### src/rtl/blokus_ctrl_pkg.sv
// Shared definitions for the Blokus turn sequencer: FSM state encoding,
// turn counter width and a small index-width helper.
package blokus_ctrl_pkg;

  localparam int TURN_CNT_W = 16;

  typedef enum logic [2:0] {
    ST_IDLE     = 3'd0,
    ST_COLLECT  = 3'd1,
    ST_ISSUE    = 3'd2,
    ST_WAIT_RSP = 3'd3,
    ST_DRAIN    = 3'd4
  } turn_state_e;

  // Width of an index addressing `depth` entries; never below one bit.
  function automatic int idx_w(input int depth);
    return (depth > 1) ? $clog2(depth) : 1;
  endfunction

endpackage

### src/rtl/blokus_byte_buf.sv
// Small byte buffer: one synchronous write port and one combinational
// indexed read port. Contents are deliberately not reset; a packet is
// always fully written before any of it is read back.
module blokus_byte_buf
  import blokus_ctrl_pkg::*;
#(
  parameter int DEPTH  = 4,
  parameter int DATA_W = 8,
  localparam int AW    = idx_w(DEPTH)
) (
  input  logic              clk,
  input  logic              we,
  input  logic [AW-1:0]     waddr,
  input  logic [DATA_W-1:0] wdata,
  input  logic [AW-1:0]     raddr,
  output logic [DATA_W-1:0] rdata
);

  // Storage is rounded up to a power of two so every index value is in range.
  logic [DATA_W-1:0] mem_r [2**AW];

  // Write port: store the presented byte at the write index.
  always_ff @(posedge clk) begin
    if (we) begin
      mem_r[waddr] <= wdata;
    end
  end

  assign rdata = mem_r[raddr];

endmodule

### src/rtl/blokus_turn_ctrl.sv
// Blokus turn sequencer. Collects one host command packet, streams it to
// the engine with EOS on the final byte, gathers the engine's fixed-length
// reply and hands it back to the host, one turn at a time.
// Optional feature: define BLOKUS_TURN_CHKSUM_EN to expect a trailing XOR
// checksum byte after the payload; a mismatch pulses cmd_err and drops
// the packet. Without the macro cmd_err is constant 0.
module blokus_turn_ctrl
  import blokus_ctrl_pkg::*;
#(
  parameter int DATA_W      = 8,
  parameter int CMD_LEN     = 4,
  parameter int RSP_LEN     = 4,
  parameter int TIMEOUT_CYC = 1000000,
  parameter int TO_W        = 20
) (
  input  logic                  clk,
  input  logic                  reset,
  input  logic                  host_wr,
  input  logic [DATA_W-1:0]     host_data,
  output logic                  host_full,
  output logic                  eng_in_en,
  output logic                  eng_in_eos,
  output logic [DATA_W-1:0]     eng_in_data,
  input  logic                  eng_in_rdy,
  output logic                  eng_out_en,
  input  logic [DATA_W-1:0]     eng_out_data,
  input  logic                  eng_out_rdy,
  output logic                  rsp_valid,
  output logic [DATA_W-1:0]     rsp_data,
  input  logic                  rsp_ack,
  output logic                  busy,
  output logic                  timeout,
  output logic                  cmd_err,
  output logic [TURN_CNT_W-1:0] turn_cnt
);

  localparam int CAW = idx_w(CMD_LEN);
  localparam int RAW = idx_w(RSP_LEN);
`ifdef BLOKUS_TURN_CHKSUM_EN
  // Payload bytes 0..CMD_LEN-1 plus the checksum byte at index CMD_LEN.
  localparam int COLLECT_LAST = CMD_LEN;
`else
  localparam int COLLECT_LAST = CMD_LEN - 1;
`endif
  localparam int WW = idx_w(COLLECT_LAST + 1);

  turn_state_e           state_r;
  turn_state_e           state_nx_s;
  logic [WW-1:0]         widx_r;
  logic [CAW-1:0]        ridx_r;
  logic [RAW-1:0]        rcnt_r;
  logic [RAW-1:0]        didx_r;
  logic [TO_W-1:0]       to_cnt_r;
  logic [TURN_CNT_W-1:0] turn_cnt_r;
  logic                  timeout_r;
  logic                  cmd_err_r;
`ifdef BLOKUS_TURN_CHKSUM_EN
  logic [DATA_W-1:0]     chk_r;
`endif

  logic                  host_acc_s;
  logic                  col_last_s;
  logic                  chk_ok_s;
  logic                  cmd_we_s;
  logic                  issue_xfer_s;
  logic                  issue_last_s;
  logic                  rsp_xfer_s;
  logic                  rsp_last_s;
  logic                  to_hit_s;
  logic                  drain_xfer_s;
  logic                  drain_last_s;
  logic [DATA_W-1:0]     cmd_rd_s;
  logic [DATA_W-1:0]     rsp_rd_s;

  // Handshake decode: which transfers happen this cycle and whether they are the last.
  always_comb begin
    host_acc_s   = host_wr && ((state_r == ST_IDLE) || (state_r == ST_COLLECT));
    col_last_s   = (widx_r == WW'(COLLECT_LAST));
`ifdef BLOKUS_TURN_CHKSUM_EN
    chk_ok_s     = (host_data == chk_r);
    cmd_we_s     = host_acc_s && !col_last_s;
`else
    chk_ok_s     = 1'b1;
    cmd_we_s     = host_acc_s;
`endif
    issue_xfer_s = (state_r == ST_ISSUE) && eng_in_rdy;
    issue_last_s = (ridx_r == CAW'(CMD_LEN - 1));
    rsp_xfer_s   = (state_r == ST_WAIT_RSP) && eng_out_rdy;
    rsp_last_s   = (rcnt_r == RAW'(RSP_LEN - 1));
    // An accepted byte in the same cycle wins over the timeout.
    to_hit_s     = (state_r == ST_WAIT_RSP) && !eng_out_rdy &&
                   (to_cnt_r == TO_W'(TIMEOUT_CYC - 1));
    drain_xfer_s = (state_r == ST_DRAIN) && rsp_ack;
    drain_last_s = (didx_r == RAW'(RSP_LEN - 1));
  end

  // FSM state register.
  always_ff @(posedge clk or posedge reset) begin
    if (reset) begin
      state_r <= ST_IDLE;
    end else begin
      state_r <= state_nx_s;
    end
  end

  // FSM next-state logic.
  always_comb begin
    state_nx_s = state_r;
    case (state_r)
      ST_IDLE, ST_COLLECT: begin
        if (host_acc_s) begin
          if (col_last_s) begin
            if (chk_ok_s) begin
              state_nx_s = ST_ISSUE;
            end else begin
              state_nx_s = ST_IDLE;
            end
          end else begin
            state_nx_s = ST_COLLECT;
          end
        end else begin
          state_nx_s = state_r;
        end
      end
      ST_ISSUE: begin
        if (issue_xfer_s && issue_last_s) begin
          state_nx_s = ST_WAIT_RSP;
        end else begin
          state_nx_s = state_r;
        end
      end
      ST_WAIT_RSP: begin
        if (rsp_xfer_s && rsp_last_s) begin
          state_nx_s = ST_DRAIN;
        end else if (to_hit_s) begin
          state_nx_s = ST_IDLE;
        end else begin
          state_nx_s = state_r;
        end
      end
      ST_DRAIN: begin
        if (drain_xfer_s && drain_last_s) begin
          state_nx_s = ST_IDLE;
        end else begin
          state_nx_s = state_r;
        end
      end
      default: begin
        state_nx_s = ST_IDLE;
      end
    endcase
  end

  // Indices, timeout counter, turn counter and the registered status pulses.
  always_ff @(posedge clk or posedge reset) begin
    if (reset) begin
      widx_r     <= {WW{1'b0}};
      ridx_r     <= {CAW{1'b0}};
      rcnt_r     <= {RAW{1'b0}};
      didx_r     <= {RAW{1'b0}};
      to_cnt_r   <= {TO_W{1'b0}};
      turn_cnt_r <= {TURN_CNT_W{1'b0}};
      timeout_r  <= 1'b0;
      cmd_err_r  <= 1'b0;
`ifdef BLOKUS_TURN_CHKSUM_EN
      chk_r      <= {DATA_W{1'b0}};
`endif
    end else begin
      if (host_acc_s) begin
        widx_r <= col_last_s ? {WW{1'b0}} : (widx_r + WW'(1'b1));
      end
`ifdef BLOKUS_TURN_CHKSUM_EN
      if (host_acc_s) begin
        chk_r <= col_last_s ? {DATA_W{1'b0}} : (chk_r ^ host_data);
      end
      cmd_err_r <= host_acc_s && col_last_s && !chk_ok_s;
`else
      cmd_err_r <= 1'b0;
`endif
      if (issue_xfer_s) begin
        ridx_r <= issue_last_s ? {CAW{1'b0}} : (ridx_r + CAW'(1'b1));
      end
      if (rsp_xfer_s) begin
        rcnt_r <= rsp_last_s ? {RAW{1'b0}} : (rcnt_r + RAW'(1'b1));
      end else if (to_hit_s) begin
        rcnt_r <= {RAW{1'b0}};
      end
      // Held at zero outside WAIT_RSP, so it is clear on entry.
      if ((state_r != ST_WAIT_RSP) || rsp_xfer_s || to_hit_s) begin
        to_cnt_r <= {TO_W{1'b0}};
      end else begin
        to_cnt_r <= to_cnt_r + TO_W'(1'b1);
      end
      if (drain_xfer_s) begin
        didx_r <= drain_last_s ? {RAW{1'b0}} : (didx_r + RAW'(1'b1));
      end
      if (drain_xfer_s && drain_last_s) begin
        turn_cnt_r <= turn_cnt_r + TURN_CNT_W'(1'b1);
      end
      timeout_r <= to_hit_s;
    end
  end

  // Output decode from state and index registers only.
  always_comb begin
    host_full   = 1'b0;
    eng_in_en   = 1'b0;
    eng_in_eos  = 1'b0;
    eng_in_data = {DATA_W{1'b0}};
    eng_out_en  = 1'b0;
    rsp_valid   = 1'b0;
    rsp_data    = {DATA_W{1'b0}};
    busy        = 1'b0;
    case (state_r)
      ST_IDLE: begin
        busy = 1'b0;
      end
      ST_COLLECT: begin
        busy = 1'b1;
      end
      ST_ISSUE: begin
        busy        = 1'b1;
        host_full   = 1'b1;
        eng_in_en   = 1'b1;
        eng_in_eos  = issue_last_s;
        eng_in_data = cmd_rd_s;
      end
      ST_WAIT_RSP: begin
        busy       = 1'b1;
        host_full  = 1'b1;
        eng_out_en = 1'b1;
      end
      ST_DRAIN: begin
        busy      = 1'b1;
        host_full = 1'b1;
        rsp_valid = 1'b1;
        rsp_data  = rsp_rd_s;
      end
      default: begin
        busy = 1'b0;
      end
    endcase
  end

  assign timeout  = timeout_r;
  assign cmd_err  = cmd_err_r;
  assign turn_cnt = turn_cnt_r;

  blokus_byte_buf #(
    .DEPTH  (CMD_LEN),
    .DATA_W (DATA_W)
  ) u_cmd_buf (
    .clk   (clk),
    .we    (cmd_we_s),
    .waddr (widx_r[CAW-1:0]),
    .wdata (host_data),
    .raddr (ridx_r),
    .rdata (cmd_rd_s)
  );

  blokus_byte_buf #(
    .DEPTH  (RSP_LEN),
    .DATA_W (DATA_W)
  ) u_rsp_buf (
    .clk   (clk),
    .we    (rsp_xfer_s),
    .waddr (rcnt_r),
    .wdata (eng_out_data),
    .raddr (didx_r),
    .rdata (rsp_rd_s)
  );

endmodule

### config.mk
export PLATFORM = ihp-sg13g2
export DESIGN_NAME = blokus_turn_ctrl
export DESIGN_NICKNAME = d
export VERILOG_FILES = /design/src/rtl/blokus_ctrl_pkg.sv /design/src/rtl/blokus_byte_buf.sv /design/src/rtl/blokus_turn_ctrl.sv
export SDC_FILE = /design/constraint.sdc
export NUM_CORES = 1
export LEC_CHECK = 0
export BUFFER_PORTS_ARGS = -buffer_cell sg13g2_buf_4
export CORE_ASPECT_RATIO = 1.2
export CORE_MARGIN = 20
export CORE_UTILIZATION = 40
export CTS_CLUSTER_SIZE = 7
export DETAILED_ROUTE_END_ITERATION = 10
export SLEW_MARGIN = 5
export SYNTH_ARGS = -nofsm -noshare
export SYNTH_HDL_FRONTEND = slang
export SYNTH_SLANG_ARGS = --single-unit
export TNS_END_PERCENT = 100
### constraint.sdc
create_clock -name clk -period 1.2 [get_ports clk]
set_input_delay 0.06 -clock clk [delete_from_list [all_inputs] [get_ports clk]]
set_output_delay 0.06 -clock clk [all_outputs]
set_load 0.05 [all_outputs]
=== Word-level counts from Yosys, hierarchy flattened ===
Memory sizes are Yosys's and may differ from the RTL's.
Index checks and enable logic that the tools add are counted.

* Register bits: 48
* RAM bits: 64
* Input port bits: 22
* Output and inout bits: 40
* Logic and storage cells: 75
* Memories kept: 2

{| class="wikitable"
|+ Memory list
! name !! words !! width !! read ports !! clocked after Yosys merged registers in !! write ports !! line !! source
|-
| u_cmd_buf.mem_r || 4 || 8 || 1 || 0 || 1 || blokus_byte_buf.sv:20 || <nowiki>logic [DATA_W-1:0] mem_r [2**AW];</nowiki>
|-
| u_rsp_buf.mem_r || 4 || 8 || 1 || 0 || 1 || blokus_byte_buf.sv:20 ||
|}

* Add/subtract/negate cells: 6
* Eq/ne operators: 14
* Mux-type cells: 26
* Reduce and logical (&&, ||, !) cells: 19

{| class="wikitable"
|+ Operators by type and width
! operator !! number
|-
| $add 20x1->20 const B || 1
|-
| $eq 20x20->1 const B || 1
|-
| $mux 20 || 1
|-
| $add 16x1->16 const B || 1
|-
| $mux 8 || 2
|-
| $mux 3 || 5
|-
| $mux 2 || 7
|-
| $pmux 3 s4 || 1
|-
| $mux 1 || 10
|-
| $logic_and 1x1->1 || 9
|-
| $add 2x1->2 const B || 4
|-
| $eq 2x2->1 const B || 4
|-
| $eq 3x2->1 const B || 2
|-
| $ne 3x2->1 const B || 2
|-
| $ne 2x1->1 const B || 2
|-
| $reduce_and 4->1 || 1
|-
| $reduce_or 4->1 || 1
|-
| $eq 3x1->1 const B || 1
|-
| $eq 3x3->1 const B || 1
|-
| $logic_not 3->1 || 1
|-
| $logic_or 1x1->1 || 3
|-
| $reduce_or 3->1 || 1
|-
| $ne 2x2->1 const B || 1
|-
| $reduce_bool 2->1 || 1
|-
| 2 further kinds || 2
|}

=== Depth between registers and ports, before layout ===
Gate-level depths: netlist (run 1).

* Depth in word-level cells: 6
* Gate-level depth with buffers: 8
* Depth with buffers taken out: 4

=== Modules after synthesis ===
Synthesis (run 1) repeated with hierarchy kept, for this count alone.

* Cells, all modules: 435
* Area total of the unflattened synthesis: 9705.2 um^2

{| class="wikitable"
|+ Modules (own cells, without submodules)
! module !! instances !! cells each !! area each (um^2) !! seq. area each (um^2)
|-
| blokus_byte_buf || 2 || 83 || 2561.9 || 1567.6
|-
| blokus_turn_ctrl || 1 || 269 || 4581.3 || 2351.5
|}

=== Worst setup path after synthesis (run 1) ===
Ideal clock, no wire load.

* Path kind: register to register
* Start point: reg to_cnt_r[0]
* End point: reg to_cnt_r[18]
* Library setup time: 0.125 ns
* Arrival time: 1.051 ns
* Data required time: 1.075 ns
* Slack: 0.024 ns
* Cell stages (with the launch flop): 9
* Path buffers: 4
* Clock period less this slack: 1.176 ns
* Path through: dfrbpq_1 -> buf_8 -> nand4_1 -> buf_2 -> or4_1 -> o21ai_1 -> buf_8 -> buf_16 -> a21oi_1

* Word-level cells in the longest chain between the ends: 4
* Elaborated cells on any way between the ends: 5
* Classes of those cells: 1 x add/sub; 1 x eq/ne; 1 x mux; 2 x reduce/logical

{| class="wikitable"
|+ RTL lines
! item !! line !! source
|-
| from (decl) || blokus_turn_ctrl.sv:53 || <nowiki>logic [TO_W-1:0] to_cnt_r;</nowiki>
|-
| from (signal assigned) || blokus_turn_ctrl.sv:161 || <nowiki>to_cnt_r <= {TO_W{1'b0}};</nowiki>
|-
| from (signal assigned) || blokus_turn_ctrl.sv:190 || <nowiki>to_cnt_r <= {TO_W{1'b0}};</nowiki>
|-
| from (signal assigned) || blokus_turn_ctrl.sv:192 || <nowiki>to_cnt_r <= to_cnt_r + TO_W'(1'b1);</nowiki>
|-
| branches (longest 3 deep; another with $add 20x1->20) || -- ||
|-
| $mux 20 (*) || blokus_turn_ctrl.sv:189 || <nowiki>if ((state_r != ST_WAIT_RSP) || rsp_xfer_s || to_hit_s) begin</nowiki>
|}

Mark *: on every way between the ends.
A chain may end at the register's enable or synchronous reset.

=== Final worst setup path (run 1) ===
* Start point: reg state_r[1]
* End point: out rsp_data[1]

* Word-level cells in the longest chain between the ends: 2

{| class="wikitable"
|+ RTL lines
! item !! line !! source
|-
| from (decl) || blokus_turn_ctrl.sv:47 || <nowiki>turn_state_e state_r;</nowiki>
|-
| from (signal assigned) || blokus_turn_ctrl.sv:102 || <nowiki>state_r <= state_nx_s;</nowiki>
|-
| $eq 3x3->1 || blokus_turn_ctrl.sv:214 || <nowiki>case (state_r)</nowiki>
|-
| $mux 8 || blokus_turn_ctrl.sv:214 ||
|-
| to (decl) || blokus_turn_ctrl.sv:29 || <nowiki>output logic [DATA_W-1:0] rsp_data,</nowiki>
|}

Every way passes these cells.

==> insert_results.sql, run 1 <==
INSERT INTO impl_metrics (metric_group, metric, value, unit) VALUES
('clock_network', 'cts_inserted_buffers', '17', ''),
('placement', 'dpl_wire_length', '12500', 'um'),
('critical_path', 'reg2regPathDepth', '6', ''),
('timing', 'postLayoutSetupSlackWorst', '30.2', 'ps'),
('yosys', 'synthesis.area', '0.00995', 'mm2'),
('routing', 'firstDrtPassIters', '4', ''),
('pwr', 'power_leakage', '0.796', 'uW'),
('cells_and_area', 'flow.area_growth_from_synthesis', '28.3', '%'),
('run', 'maxCapViolCount', '0', ''),
('critical_path', 'r2r-start', 'state_r[1]$_DFFE_PP0P_', ''),
('routing', 'detailroute.wirelength.metal4', '179', 'um'),
('grt', 'global_route.overflow_total', '0', ''),
('yosys', 'synth.distinct_cells', '36', ''),
('clock_network', 'tritoncts_clock_tree', 'done', ''),
('timing', 'final.setup_skew', '5.21', 'ps'),
('placement', 'detailedPlace.worstSlack', '25.5', 'ps'),
('die', 'die-area', '0.0391', 'mm2'),
('cells_and_area', 'instances_no_fill', '645', ''),
('critical_path', 'cp-start-kind', 'register', ''),
('routing', 'highest-signal-layer', 'Metal4', ''),
('critical_path', 'cp-end-kind', 'primary output', ''),
('grt', 'grt_start_max_net_pins', '17', ''),
('critical_path', 'worstPathArrival', '1110', 'ps'),
('timing', 'fin_crit', '1170', 'ps'),
('routing', 'count_of_vias_placed_by_the_detailed_router', '3731', ''),
('routing', 'drt_wl_total', '16700', 'um'),
('status', 'violated_checks', 'fanout limit', ''),
('yosys', 'synthCells', '452', ''),
('cells_and_area', 'final_core_utilization', '53.5', '%'),
('cells_and_area', 'mostFrequentLayoutCells', 'sg13g2_dfrbpq_1 (108), sg13g2_mux2_1 (64), sg13g2_tiehi (64)', ''),
('placement', 'portBuffers', '60', ''),
('routing', 'detail_route.drc_violations', '0', ''),
('yosys', 'synth_seq_cells', '112', ''),
('pwr', 'power_density', '1070', 'mW/mm2'),
('timing', 'fanout_violations', '1', ''),
('clock_network', 'clk_latency', '300', 'ps'),
('die', 'core_area', '0.0239', 'mm2'),
('die', 'i_o_pin_total', '62', ''),
('timing', 'hold_viol', '0', ''),
('grt', 'grt_antenna_before_repair', '0', ''),
('grt', 'grt_pass1_wl', '26200', 'um'),
('critical_path', 'worstPathRequired', '1140', 'ps'),
('die', 'initial_utilization', '41.7', '%'),
('critical_path', 'critical_path_peak_fanout', '7', ''),
('die', 'rows', '44', ''),
('grt', 'grtUsageTotal', '5.84', '%'),
('routing', 'avgRoutedWirePerCell', '25.8', 'um'),
('clock_network', 'root_buffer_cell', 'sg13g2_buf_8', ''),
('clock_network', 'sink_count', '112', ''),
('clock_network', 'cts-root-to-sink-buffers', '2', ''),
('clock_network', 'worst_path_clk_slew', '30', 'ps'),
('timing', 'fin_hold_ws', '113', 'ps'),
('timing', 'max_clock_freq', '855', 'MHz'),
('yosys', 'synthesis.yosys.warnings', '1', ''),
('timing', 'timing.final.crit_share', '97.5', '%'),
('yosys', 'synth_ff_type', 'sg13g2_dfrbpq_1', ''),
('cells_and_area', 'antenna_cells_inserted', '0', ''),
('timing', 'slew-limit-headroom', '91.0', '%'),
('min_path', 'hold_wc_path_type', 'input pin to async pin', ''),
('pwr', 'peakVddDrop', '14.1', 'mV'),
('die', 'die_width', '184', 'um'),
('timing', 'count_of_pins_over_their_slew_limit', '0', ''),
('routing', 'metal3_wirelength', '6870', 'um'),
('status', 'run_status', 'complete, but fails checks', ''),
('cells_and_area', 'number_of_nets_in_the_layout', '669', ''),
('clock_network', 'cts_max_level', '4', ''),
('critical_path', 'setup.worst_path.class', 'register to primary output', ''),
('pwr', 'power.total', '13600', 'uW'),
('cells_and_area', 'commonest_non_fill_non_tap_cell_in_the_layout', 'sg13g2_dfrbpq_1', ''),
('routing', 'viasPerCell', '5.78', ''),
('critical_path', 'setup.worst_path.start', 'state_r[1]$_DFFE_PP0P_', ''),
('timing', 'total_setup_violations_reported_at_the_end_of_the_flow', '0', ''),
('placement', 'finalWeightedCongestion', '0.504', ''),
('routing', 'drt_iter0_drc', '150', ''),
('timing', 'rsz0062_at_grt', 'yes', ''),
('yosys', 'synthesis.area_per_instance', '22.0', 'um2'),
('die', 'die_height', '213', 'um'),
('placement', 'place_inst', '595', ''),
('timing', 'worst-slew-pin-transition', '224', 'ps'),
('routing', 'antenna_violating_nets_left', '0', ''),
('cells_and_area', 'final_layout_size_suffix_gt1_share', '20.3', '%'),
('yosys', 'synth-seq-area-share', '55.2', '%'),
('routing', 'metal2_length', '9600', 'um'),
('die', 'tapCellCount', '0', ''),
('grt', 'number_of_global_route_vias_before_repair', '4013', '');
## cells by family after synthesis
kind of cell,Yosys count,synth area share (%)
AOI/OAI and AO/OA,32,3.10
xor gates and xnor gates,31,4.52
buffers and inverters,56,5.62
DFF,112,55.2
muxes,80,17.8
other,2,0.146
and+or+nand+nor,139,13.7
## flip-flops by register name, indices dropped and copies added, names as in the netlist
register / cells
state_r: 3
ridx_r: 2
to_cnt_r: 20
rcnt_r: 2
u_cmd_buf.mem_r: 32
turn_cnt: 16
timeout: 1
u_rsp_buf.mem_r: 32
widx_r: 2
didx_r: 2
## synthesized netlist by cell type, types with 2 or more instances
master / count / area share (%)
sg13g2_dfrbpq_1: 112 / 55
sg13g2_mux2_1: 64 / 12
sg13g2_xnor2_1: 27 / 3.9
sg13g2_nand3_1: 23 / 2.1
sg13g2_nand2_1: 19 / 1.4
sg13g2_and2_1: 18 / 1.6
sg13g2_o21ai_1: 17 / 1.6
sg13g2_buf_1: 16 / 1.2
sg13g2_inv_1: 16 / 0.88
sg13g2_mux4_1: 16 / 6.1
sg13g2_buf_2: 15 / 1.4
sg13g2_nand4_1: 15 / 1.6
sg13g2_nor2_1: 14 / 1.0
sg13g2_a21oi_1: 10 / 0.91
sg13g2_nand2b_1: 7 / 0.64
sg13g2_nand3b_1: 7 / 0.89
sg13g2_nor2_2: 7 / 0.77
sg13g2_nor3_1: 7 / 0.64
sg13g2_nor4_1: 5 / 0.55
sg13g2_buf_4: 4 / 0.58
sg13g2_xor2_1: 4 / 0.58
sg13g2_and3_1: 3 / 0.38
sg13g2_and4_1: 3 / 0.44
sg13g2_buf_8: 3 / 0.71
sg13g2_or4_1: 3 / 0.44
sg13g2_a21oi_2: 2 / 0.29
sg13g2_a22oi_1: 2 / 0.22
sg13g2_buf_16: 2 / 0.91
sg13g2_nor4_2: 2 / 0.44
sg13g2_or2_1: 2 / 0.18
sg13g2_or3_1: 2 / 0.26
## timing repair
| item | 4_1_cts | 5_1_grt |
|---|---|---|
| setup endpoints to repair | 19 | 51 |
| pin swaps | 1 | 10 |
| setup buffers | 5 | 9 |
| hold endpoints to repair | 72 | 0 |
| resized for setup | 18 | 24 |
| hold buffers | 20 | 0 |
## critical path, cell delays in order (launching register included)
cell and delay, ps:
sg13g2_dfrbpq_2 200, sg13g2_nand2b_1 110, sg13g2_buf_2 100, sg13g2_nor2_2 60, sg13g2_buf_4 120, sg13g2_and2_1 90
sg13g2_buf_4 120
## metrics by stage
step,TNS (ps),area (um2)
after floorplan,0,10400
after global placement,0,11400
after detailed placement,0,11400
after CTS,-31.3,12600
after global routing,-568,12800
final,0,12800
## layer usage
metal | vias up | GRT usage [%]
Metal1 | 2014 | -
Metal2 | 1679 | 15.4
Metal3 | 38 | 8.71
Metal4 | 0 | 0
Metal5 | - | 0
## power by group
group	switching, uW	internal, uW
combinational	1350	2040
clock	1010	1990
sequential	503	6740
## layout make-up
class | count | area (um2)
fillers | 1259 | 11100
inverters | 16 | 87.1
flip-flops and latches | 112 | 5490
clock buffers | 17 | 749
repair buffers | 153 | 2060
multi-input cells | 282 | 3900
tie cells | 65 | 472
## final timing paths
kind	to	slack, ps
max	rsp_data[1]	30
min	turn_cnt[6]$_DFFE_PP0P_	110
max reg2reg	turn_cnt[5]$_DFFE_PP0P_	50
min reg2reg	turn_cnt[15]$_DFFE_PP0P_	280
max in group asynchronous	to_cnt_r[1]$_DFF_PP0_	760
min in group clk	turn_cnt[15]$_DFFE_PP0P_	280
Power figures use the tool's default switching activity.
==> inputs of run 2 (changes only) <==
--- a/config.mk
+++ b/config.mk
@@ -9,3 +9,2 @@
 export CORE_ASPECT_RATIO = 1.2
-export CORE_MARGIN = 20
 export CORE_UTILIZATION = 40
--- a/constraint.sdc
+++ b/constraint.sdc
@@ -3,2 +3,2 @@
 set_output_delay 0.06 -clock clk [all_outputs]
-set_load 0.05 [all_outputs]
+set_load 0.005 [all_outputs]
==> run 2 against run 1 <==
Compared with the run above:
- core utilization is 1.5 points lower
- wire length is 2.9% lower
- sequential power hardly changed
- total power is 3.3% lower
- the run still ends with fanout limit unresolved
- critical path type unchanged
- clock power hardly changed
- first-iteration DRC count is 11% lower
==> insert_results.sql, run 2 (synthesis gave the netlist of run 1 again) <==
INSERT INTO impl_metrics (metric_group, metric, value, unit) VALUES
('status', 'run_status', 'complete, but fails checks', ''),
('status', 'violated_checks', 'fanout limit', ''),
('grt', 'number_of_global_route_vias_before_repair', '4023', ''),
('critical_path', 'path_cells', 'nand2b_1, buf_2, nor2_2, buf_4, and2_1, buf_4', ''),
('pwr', 'switching_power', '2500', 'uW'),
('cells_and_area', 'number_of_nets_in_the_layout', '667', ''),
('placement', 'dpl_wire_length', '12200', 'um'),
('critical_path', 'cp-end-kind', 'primary output', ''),
('timing', 'worst-slew-pin-transition', '240', 'ps'),
('timing', 'fin_crit', '1150', 'ps'),
('timing', 'fin_hold_ws', '165', 'ps'),
('die', 'tapCellCount', '0', ''),
('run', 'maxCapViolCount', '0', ''),
('grt', 'grt_start_max_net_pins', '17', ''),
('routing', 'drt_iter0_drc', '133', ''),
('pwr', 'power.total', '13200', 'uW'),
('grt', 'grt_antenna_before_repair', '0', ''),
('routing', 'drt_wl_total', '16200', 'um'),
('clock_network', 'cts_inserted_buffers', '17', ''),
('grt', 'grt_pass1_wl', '26100', 'um'),
('routing', 'avgRoutedWirePerCell', '25.1', 'um'),
('cells_and_area', 'layout_top_registers', 'u_cmd_buf.mem_r (32), u_rsp_buf.mem_r (32), to_cnt_r (20)', ''),
('pwr', 'netSwitchingFraction', '18.9', '%'),
('placement', 'portBuffers', '60', ''),
('timing', 'rsz0062_at_grt', 'yes', ''),
('critical_path', 'worstPathArrival', '1090', 'ps'),
('critical_path', 'critPathSlowestCell', 'sg13g2_dfrbpq_2', ''),
('timing', 'slew-limit-headroom', '90.4', '%'),
('pwr', 'power_leakage', '0.828', 'uW'),
('timing', 'max_clock_freq', '869', 'MHz'),
('cells_and_area', 'final_layout_size_suffix_gt1_share', '20.4', '%'),
('cells_and_area', 'mostFrequentLayoutCells', 'sg13g2_dfrbpq_1 (107), sg13g2_buf_4 (73), sg13g2_mux2_1 (64), sg13g2_tiehi (64), sg13g2_buf_1 (38)', ''),
('clock_network', 'clk_latency', '300', 'ps'),
('grt', 'grtUsageTotal', '6.06', '%'),
('die', 'die_width', '179', 'um'),
('clock_network', 'cts-root-to-sink-buffers', '2', ''),
('clock_network', 'tritoncts_clock_tree', 'done', ''),
('critical_path', 'cp-start-kind', 'register', ''),
('grt', 'global_route.overflow_total', '0', ''),
('pwr', 'power_density', '1040', 'mW/mm2'),
('cells_and_area', 'fillCellCount', '1320', ''),
('timing', 'final.setup_skew', '7.83', 'ps'),
('die', 'core_area', '0.0244', 'mm2'),
('routing', 'antenna_violating_nets_left', '0', ''),
('die', 'initial_utilization', '40.8', '%'),
('cells_and_area', 'flow.area_growth_from_synthesis', '27.6', '%'),
('die', 'i_o_pin_total', '62', ''),
('timing', 'fanout_violations', '1', ''),
('pwr', 'power.share.sequential', '54.8', '%'),
('critical_path', 'worst_path_largest_cell_delay', '210', 'ps'),
('routing', 'viasPerCell', '5.73', ''),
('pwr', 'clockPowerShare', '22.8', '%'),
('clock_network', 'cts_max_level', '4', ''),
('timing', 'hold_viol', '0', ''),
('cells_and_area', 'antenna_cells_inserted', '0', ''),
('critical_path', 'setup.worst_path.class', 'register to primary output', ''),
('critical_path', 'critPathMostFrequentCell', 'sg13g2_buf_4', ''),
('min_path', 'hold_wc_path_type', 'input pin to async pin', ''),
('routing', 'firstDrtPassIters', '4', ''),
('die', 'rows', '45', ''),
('routing', 'detail_route.drc_violations', '0', ''),
('critical_path', 'worstPathRequired', '1140', 'ps'),
('critical_path', 'critical_path_peak_fanout', '7', ''),
('pwr', 'peakVddDrop', '9.65', 'mV'),
('clock_network', 'sink_count', '112', ''),
('cells_and_area', 'commonest_non_fill_non_tap_cell_in_the_layout', 'sg13g2_dfrbpq_1', ''),
('critical_path', 'critical_path_buf_inv_count', '3', ''),
('timing', 'count_of_pins_over_their_slew_limit', '0', ''),
('pwr', 'power_frac_comb', '22.4', '%'),
('routing', 'count_of_vias_placed_by_the_detailed_router', '3685', ''),
('clock_network', 'root_buffer_cell', 'sg13g2_buf_8', ''),
('timing', 'timing.final.crit_share', '95.9', '%'),
('placement', 'finalWeightedCongestion', '0.481', ''),
('die', 'die_height', '208', 'um'),
('critical_path', 'crit_family', 'buffers and inverters', ''),
('pwr', 'p_int', '10700', 'uW'),
('die', 'die-area', '0.0372', 'mm2'),
('clock_network', 'worst_path_clk_slew', '30', 'ps'),
('timing', 'total_setup_violations_reported_at_the_end_of_the_flow', '0', '');
## run 2: final timing paths
check / startpoint / to / slack [ps] / cells after the start
max reg2reg: state_r[2]$_DFFE_PP0P_ / u_rsp_buf.mem_r[3][1]$_DFFE_PP_ / 80 / 5
min reg2reg: turn_cnt[15]$_DFFE_PP0P_ / turn_cnt[15]$_DFFE_PP0P_ / 290 / 1
max: state_r[1]$_DFFE_PP0P_ / rsp_data[6] / 50 / 6
min in group clk: turn_cnt[15]$_DFFE_PP0P_ / turn_cnt[15]$_DFFE_PP0P_ / 290 / 1
min: reset / turn_cnt[5]$_DFFE_PP0P_ / 160 / 2
max in group asynchronous: reset / turn_cnt[11]$_DFFE_PP0P_ / 740 / 4
## run 2: power groups by stage
| stage | clock network [uW] | registers [uW] | logic (uW) |
|---|---|---|---|
| after floorplan | 0 | 7020 | 2180 |
| after global placement | 0 | 7220 | 2660 |
| after detailed placement | 0 | 7270 | 2700 |
| after CTS | 3060 | 7240 | 2890 |
| after global routing | 3190 | 7340 | 3190 |
| final | 3010 | 7230 | 2950 |
## run 2: routing by layer
layer / up-vias / wire length, um / GRT usage, %
Metal4: 0 / 278 / 0
Metal5: - / 0 / 0
Metal3: 55 / 6690 / 9.38
Metal2: 1626 / 9200 / 15.5
Metal1: 2004 / - / -
## run 2: worst reg2reg max path, stage by stage (launching register included)
cell	delay, ps
sg13g2_dfrbpq_2	200
sg13g2_nand3b_1	130
sg13g2_or2_1	170
sg13g2_nor3_1	130
sg13g2_buf_1	180
sg13g2_mux2_1	190
## run 2: through the flow
step / cell area [um2] / instances / TNS [ps] / worst slack (ps) / utilization, %
final: 12700 / 643 / 0 / 49.5 / 52.0
after detailed placement: 11400 / 593 / 0 / 45.3 / 46.5
after global placement: 11400 / 593 / 0 / 64.3 / 46.5
after floorplan: 10400 / 515 / 0 / 23.6 / -
after global routing: 12700 / 643 / -404 / -53.9 / 52.0
after CTS: 12600 / 633 / 0 / 0.968 / 51.4
## run 2: area by class of cell
type / instances / area [um2] / share of cell area, %
Tie cell: 65 / 472 / 3.72
Multi-Input combinational cell: 282 / 3900 / 30.7
Inverter: 16 / 87.1 / 0.686
Clock buffer: 17 / 749 / 5.91
Timing Repair Buffer: 151 / 1990 / 15.7
Sequential cell: 112 / 5500 / 43.3
## run 2: repair_timing
action | in CTS | in global routing
pin swaps | 0 | 4
setup endpoints to repair | 19 | 43
hold buffers | 20 | 0
gates cloned | 0 | 0
gates resized for setup | 20 | 13
endpoints found under the hold margin | 72 | 0
setup buffers | 4 | 11
==> inputs of run 3 (changes only) <==
- CORE_UTILIZATION: 40 -> 53
- PLACE_DENSITY: unset -> 0.78
==> run 3 against run 2 <==
Compared with the run above:
- first-iteration DRC count is 48% higher
- core utilization is 17 points higher
- combinational power is 3% higher
- hold slack better by 85 ps
- the run still ends with fanout limit unresolved
- global-route usage is 1.8 points higher
- setup slack worse by 46 ps
- sequential cell count stayed put
- sequential power hardly changed
- final cell count is 0.62% lower
==> insert_results.sql, run 3 (synthesis gave the netlist of run 1 again) <==
INSERT INTO impl_metrics (metric_group, metric, value, unit) VALUES
('critical_path', 'path_cells', 'buf_8, nand2b_2, nor2_2, buf_8, and3_1, buf_4', ''),
('min_path', 'hold_wc_path_type', 'input pin to async pin', ''),
('critical_path', 'critPathSlowestCell', 'sg13g2_dfrbpq_2', ''),
('pwr', 'power.total', '13300', 'uW'),
('cells_and_area', 'flow.area_growth_from_synthesis', '27.9', '%'),
('timing', 'timing.final.crit_share', '99.7', '%'),
('critical_path', 'worstPathArrival', '1140', 'ps'),
('pwr', 'power.share.sequential', '54.5', '%'),
('cells_and_area', 'instances_no_fill', '639', ''),
('routing', 'drt_iter0_drc', '197', ''),
('timing', 'count_of_pins_over_their_slew_limit', '0', ''),
('grt', 'global_route.overflow_total', '0', ''),
('timing', 'slew-limit-headroom', '89.1', '%'),
('die', 'die_height', '185', 'um'),
('die', 'tapCellCount', '0', ''),
('pwr', 'peakVddDrop', '25.9', 'mV'),
('routing', 'detail_route.drc_violations', '0', ''),
('critical_path', 'crit_family', 'simple AND/OR/NAND/NOR gates', ''),
('pwr', 'power_leakage', '0.471', 'uW'),
('clock_network', 'cts_max_level', '4', ''),
('cells_and_area', 'fillCellCount', '772', ''),
('clock_network', 'clk_latency', '300', 'ps'),
('cells_and_area', 'commonest_non_fill_non_tap_cell_in_the_layout', 'sg13g2_dfrbpq_1', ''),
('cells_and_area', 'antenna_cells_inserted', '0', ''),
('critical_path', 'r2r-start', 'to_cnt_r[2]$_DFF_PP0_', ''),
('die', 'initial_utilization', '54.1', '%'),
('placement', 'dpl_wire_length', '12200', 'um'),
('clock_network', 'root_buffer_cell', 'sg13g2_buf_8', ''),
('critical_path', 'reg2regPathDepth', '5', ''),
('pwr', 'power_density', '1040', 'mW/mm2'),
('critical_path', 'worst_path_largest_cell_delay', '200', 'ps'),
('timing', 'rsz0062_at_grt', 'yes', ''),
('grt', 'number_of_global_route_vias_before_repair', '3992', ''),
('critical_path', 'cp-start-kind', 'register', ''),
('routing', 'drt_wl_total', '16700', 'um'),
('pwr', 'netSwitchingFraction', '19.3', '%'),
('cells_and_area', 'layout_top_registers', 'u_cmd_buf.mem_r (32), u_rsp_buf.mem_r (32), to_cnt_r (20)', ''),
('timing', 'hold_viol', '0', ''),
('placement', 'portBuffers', '60', ''),
('grt', 'grt_pass1_wl', '26600', 'um'),
('timing', 'final.setup_skew', '6.31', 'ps'),
('pwr', 'switching_power', '2560', 'uW'),
('pwr', 'p_int', '10700', 'uW'),
('pwr', 'power_frac_comb', '22.8', '%'),
('clock_network', 'cts-root-to-sink-buffers', '2', ''),
('critical_path', 'critical_path_peak_fanout', '3', ''),
('clock_network', 'sink_count', '112', ''),
('clock_network', 'cts_inserted_buffers', '17', ''),
('placement', 'place_inst', '584', ''),
('critical_path', 'cp-end-kind', 'primary output', ''),
('critical_path', 'critical_path_buf_inv_count', '3', ''),
('clock_network', 'tritoncts_clock_tree', 'done', ''),
('grt', 'grtUsageTotal', '7.91', '%'),
('timing', 'worst-slew-pin-transition', '273', 'ps'),
('clock_network', 'worst_path_clk_slew', '30', 'ps'),
('critical_path', 'r2r-end', 'to_cnt_r[18]$_DFF_PP0_', ''),
('routing', 'avgRoutedWirePerCell', '26.1', 'um'),
('timing', 'total_setup_violations_reported_at_the_end_of_the_flow', '0', ''),
('timing', 'max_clock_freq', '835', 'MHz'),
('placement', 'finalWeightedCongestion', '0.478', ''),
('critical_path', 'setup.worst_path.class', 'register to primary output', ''),
('grt', 'grt_antenna_before_repair', '0', ''),
('run', 'maxCapViolCount', '0', ''),
('critical_path', 'critPathMostFrequentCell', 'sg13g2_buf_8', ''),
('cells_and_area', 'number_of_nets_in_the_layout', '663', ''),
('placement', 'post_dp_cell_area', '0.0112', 'mm2'),
('critical_path', 'worstPathRequired', '1140', 'ps'),
('die', 'i_o_pin_total', '62', ''),
('grt', 'grt_start_max_net_pins', '17', ''),
('routing', 'metal2_length', '9840', 'um'),
('cells_and_area', 'postLayoutCellArea', '0.0127', 'mm2'),
('routing', 'detailroute.wirelength.metal4', '352', 'um'),
('routing', 'antenna_violating_nets_left', '0', ''),
('routing', 'metal3_wirelength', '6490', 'um'),
('die', 'die_width', '160', 'um'),
('die', 'die-area', '0.0296', 'mm2'),
('status', 'run_status', 'complete, but fails checks', ''),
('status', 'violated_checks', 'fanout limit', ''),
('die', 'core_area', '0.0184', 'mm2'),
('critical_path', 'worst-r2r-setup-slack', '60', 'ps'),
('routing', 'viasPerCell', '5.93', ''),
('cells_and_area', 'mostFrequentLayoutCells', 'sg13g2_dfrbpq_1 (107), sg13g2_mux2_1 (64), sg13g2_tiehi (64)', ''),
('cells_and_area', 'final_layout_size_suffix_gt1_share', '21.0', '%'),
('pwr', 'clockPowerShare', '22.6', '%'),
('timing', 'fin_crit', '1200', 'ps'),
('die', 'rows', '39', ''),
('timing', 'fanout_violations', '1', ''),
('routing', 'count_of_vias_placed_by_the_detailed_router', '3788', ''),
('routing', 'firstDrtPassIters', '4', '');
[run 3: changes by cell type in the layout (fill, tap and decap cells not counted), moves of 2 or more]
cell	before	now
sg13g2_nor3_1	7	5
sg13g2_and2_1	18	12
sg13g2_and2_2	0	6
sg13g2_buf_2	10	14
sg13g2_buf_8	11	20
sg13g2_buf_4	73	55
sg13g2_nor3_2	1	3
[run 3: worst max-delay path by stage]
stage,cells past startpoint,to,slack (ps),start
after floorplan,8,to_cnt_r[18]$_DFF_PP0_,20,to_cnt_r[0]$_DFF_PP0_
after global placement,5,turn_cnt[5]$_DFFE_PP0P_,70,state_r[1]$_DFFE_PP0P_
after detailed placement,5,turn_cnt[15]$_DFFE_PP0P_,20,state_r[1]$_DFFE_PP0P_
after CTS,6,eng_in_eos,-8,state_r[2]$_DFFE_PP0P_
after global routing,6,eng_in_eos,-60,state_r[2]$_DFFE_PP0P_
final,6,eng_in_eos,3,state_r[2]$_DFFE_PP0P_
[run 3: tightest hold or removal path, cell delays in order]
cell	delay [ps]
sg13g2_buf_4	60
sg13g2_inv_1	130
sg13g2_buf_1	180
[run 3: area by class of cell]
type	count	area, um2	area share (%)
clock buffers	17	749	5.89
inverters	16	87.1	0.684
multi-input cells	282	3940	30.9
tie cells	65	472	3.71
flip-flops and latches	112	5500	43.2
repair buffers	147	1980	15.6
[run 3: power groups by stage]
| stage | combinational, uW | clock (uW) | sequential (uW) |
|---|---|---|---|
| finish | 3030 | 3010 | 7240 |
| global route | 3260 | 3190 | 7350 |
| CTS | 2830 | 3060 | 7270 |
| detailed placement | 2630 | 0 | 7300 |
| global placement | 2570 | 0 | 7240 |
| floorplan | 2180 | 0 | 7020 |
[run 3: repair_timing]
action	in CTS	in global routing
pin swaps	1	12
endpoints found under the hold margin	72	0
endpoints found under the setup margin	19	69
resized for setup	17	34
hold buffers	20	0
setup buffers	11	9
[run 3: through the flow]
| step | setup TNS, ps | util [%] | hold slack, ps | setup slack, ps |
|---|---|---|---|---|
| after floorplan | 0 | - | 175 | 23.6 |
| after global placement | 0 | 61.1 | 255 | 73.1 |
| after detailed placement | 0 | 61.1 | 260 | 17.6 |
| after CTS | -17.3 | 67.7 | 244 | -7.82 |
| after global routing | -986 | 69.2 | 268 | -57.5 |
| final | 0 | 69.2 | 250 | 3.11 |
[run 3: routing by layer]
| layer | up-vias | track usage [%] | part of all wire [%] |
|---|---|---|---|
| Metal2 | 1703 | 21.4 | 59 |
| Metal5 | - | 0 | 0.054 |
| Metal4 | 4 | 0.514 | 2.1 |
| Metal1 | 2005 | - | - |
| Metal3 | 76 | 11.1 | 39 |
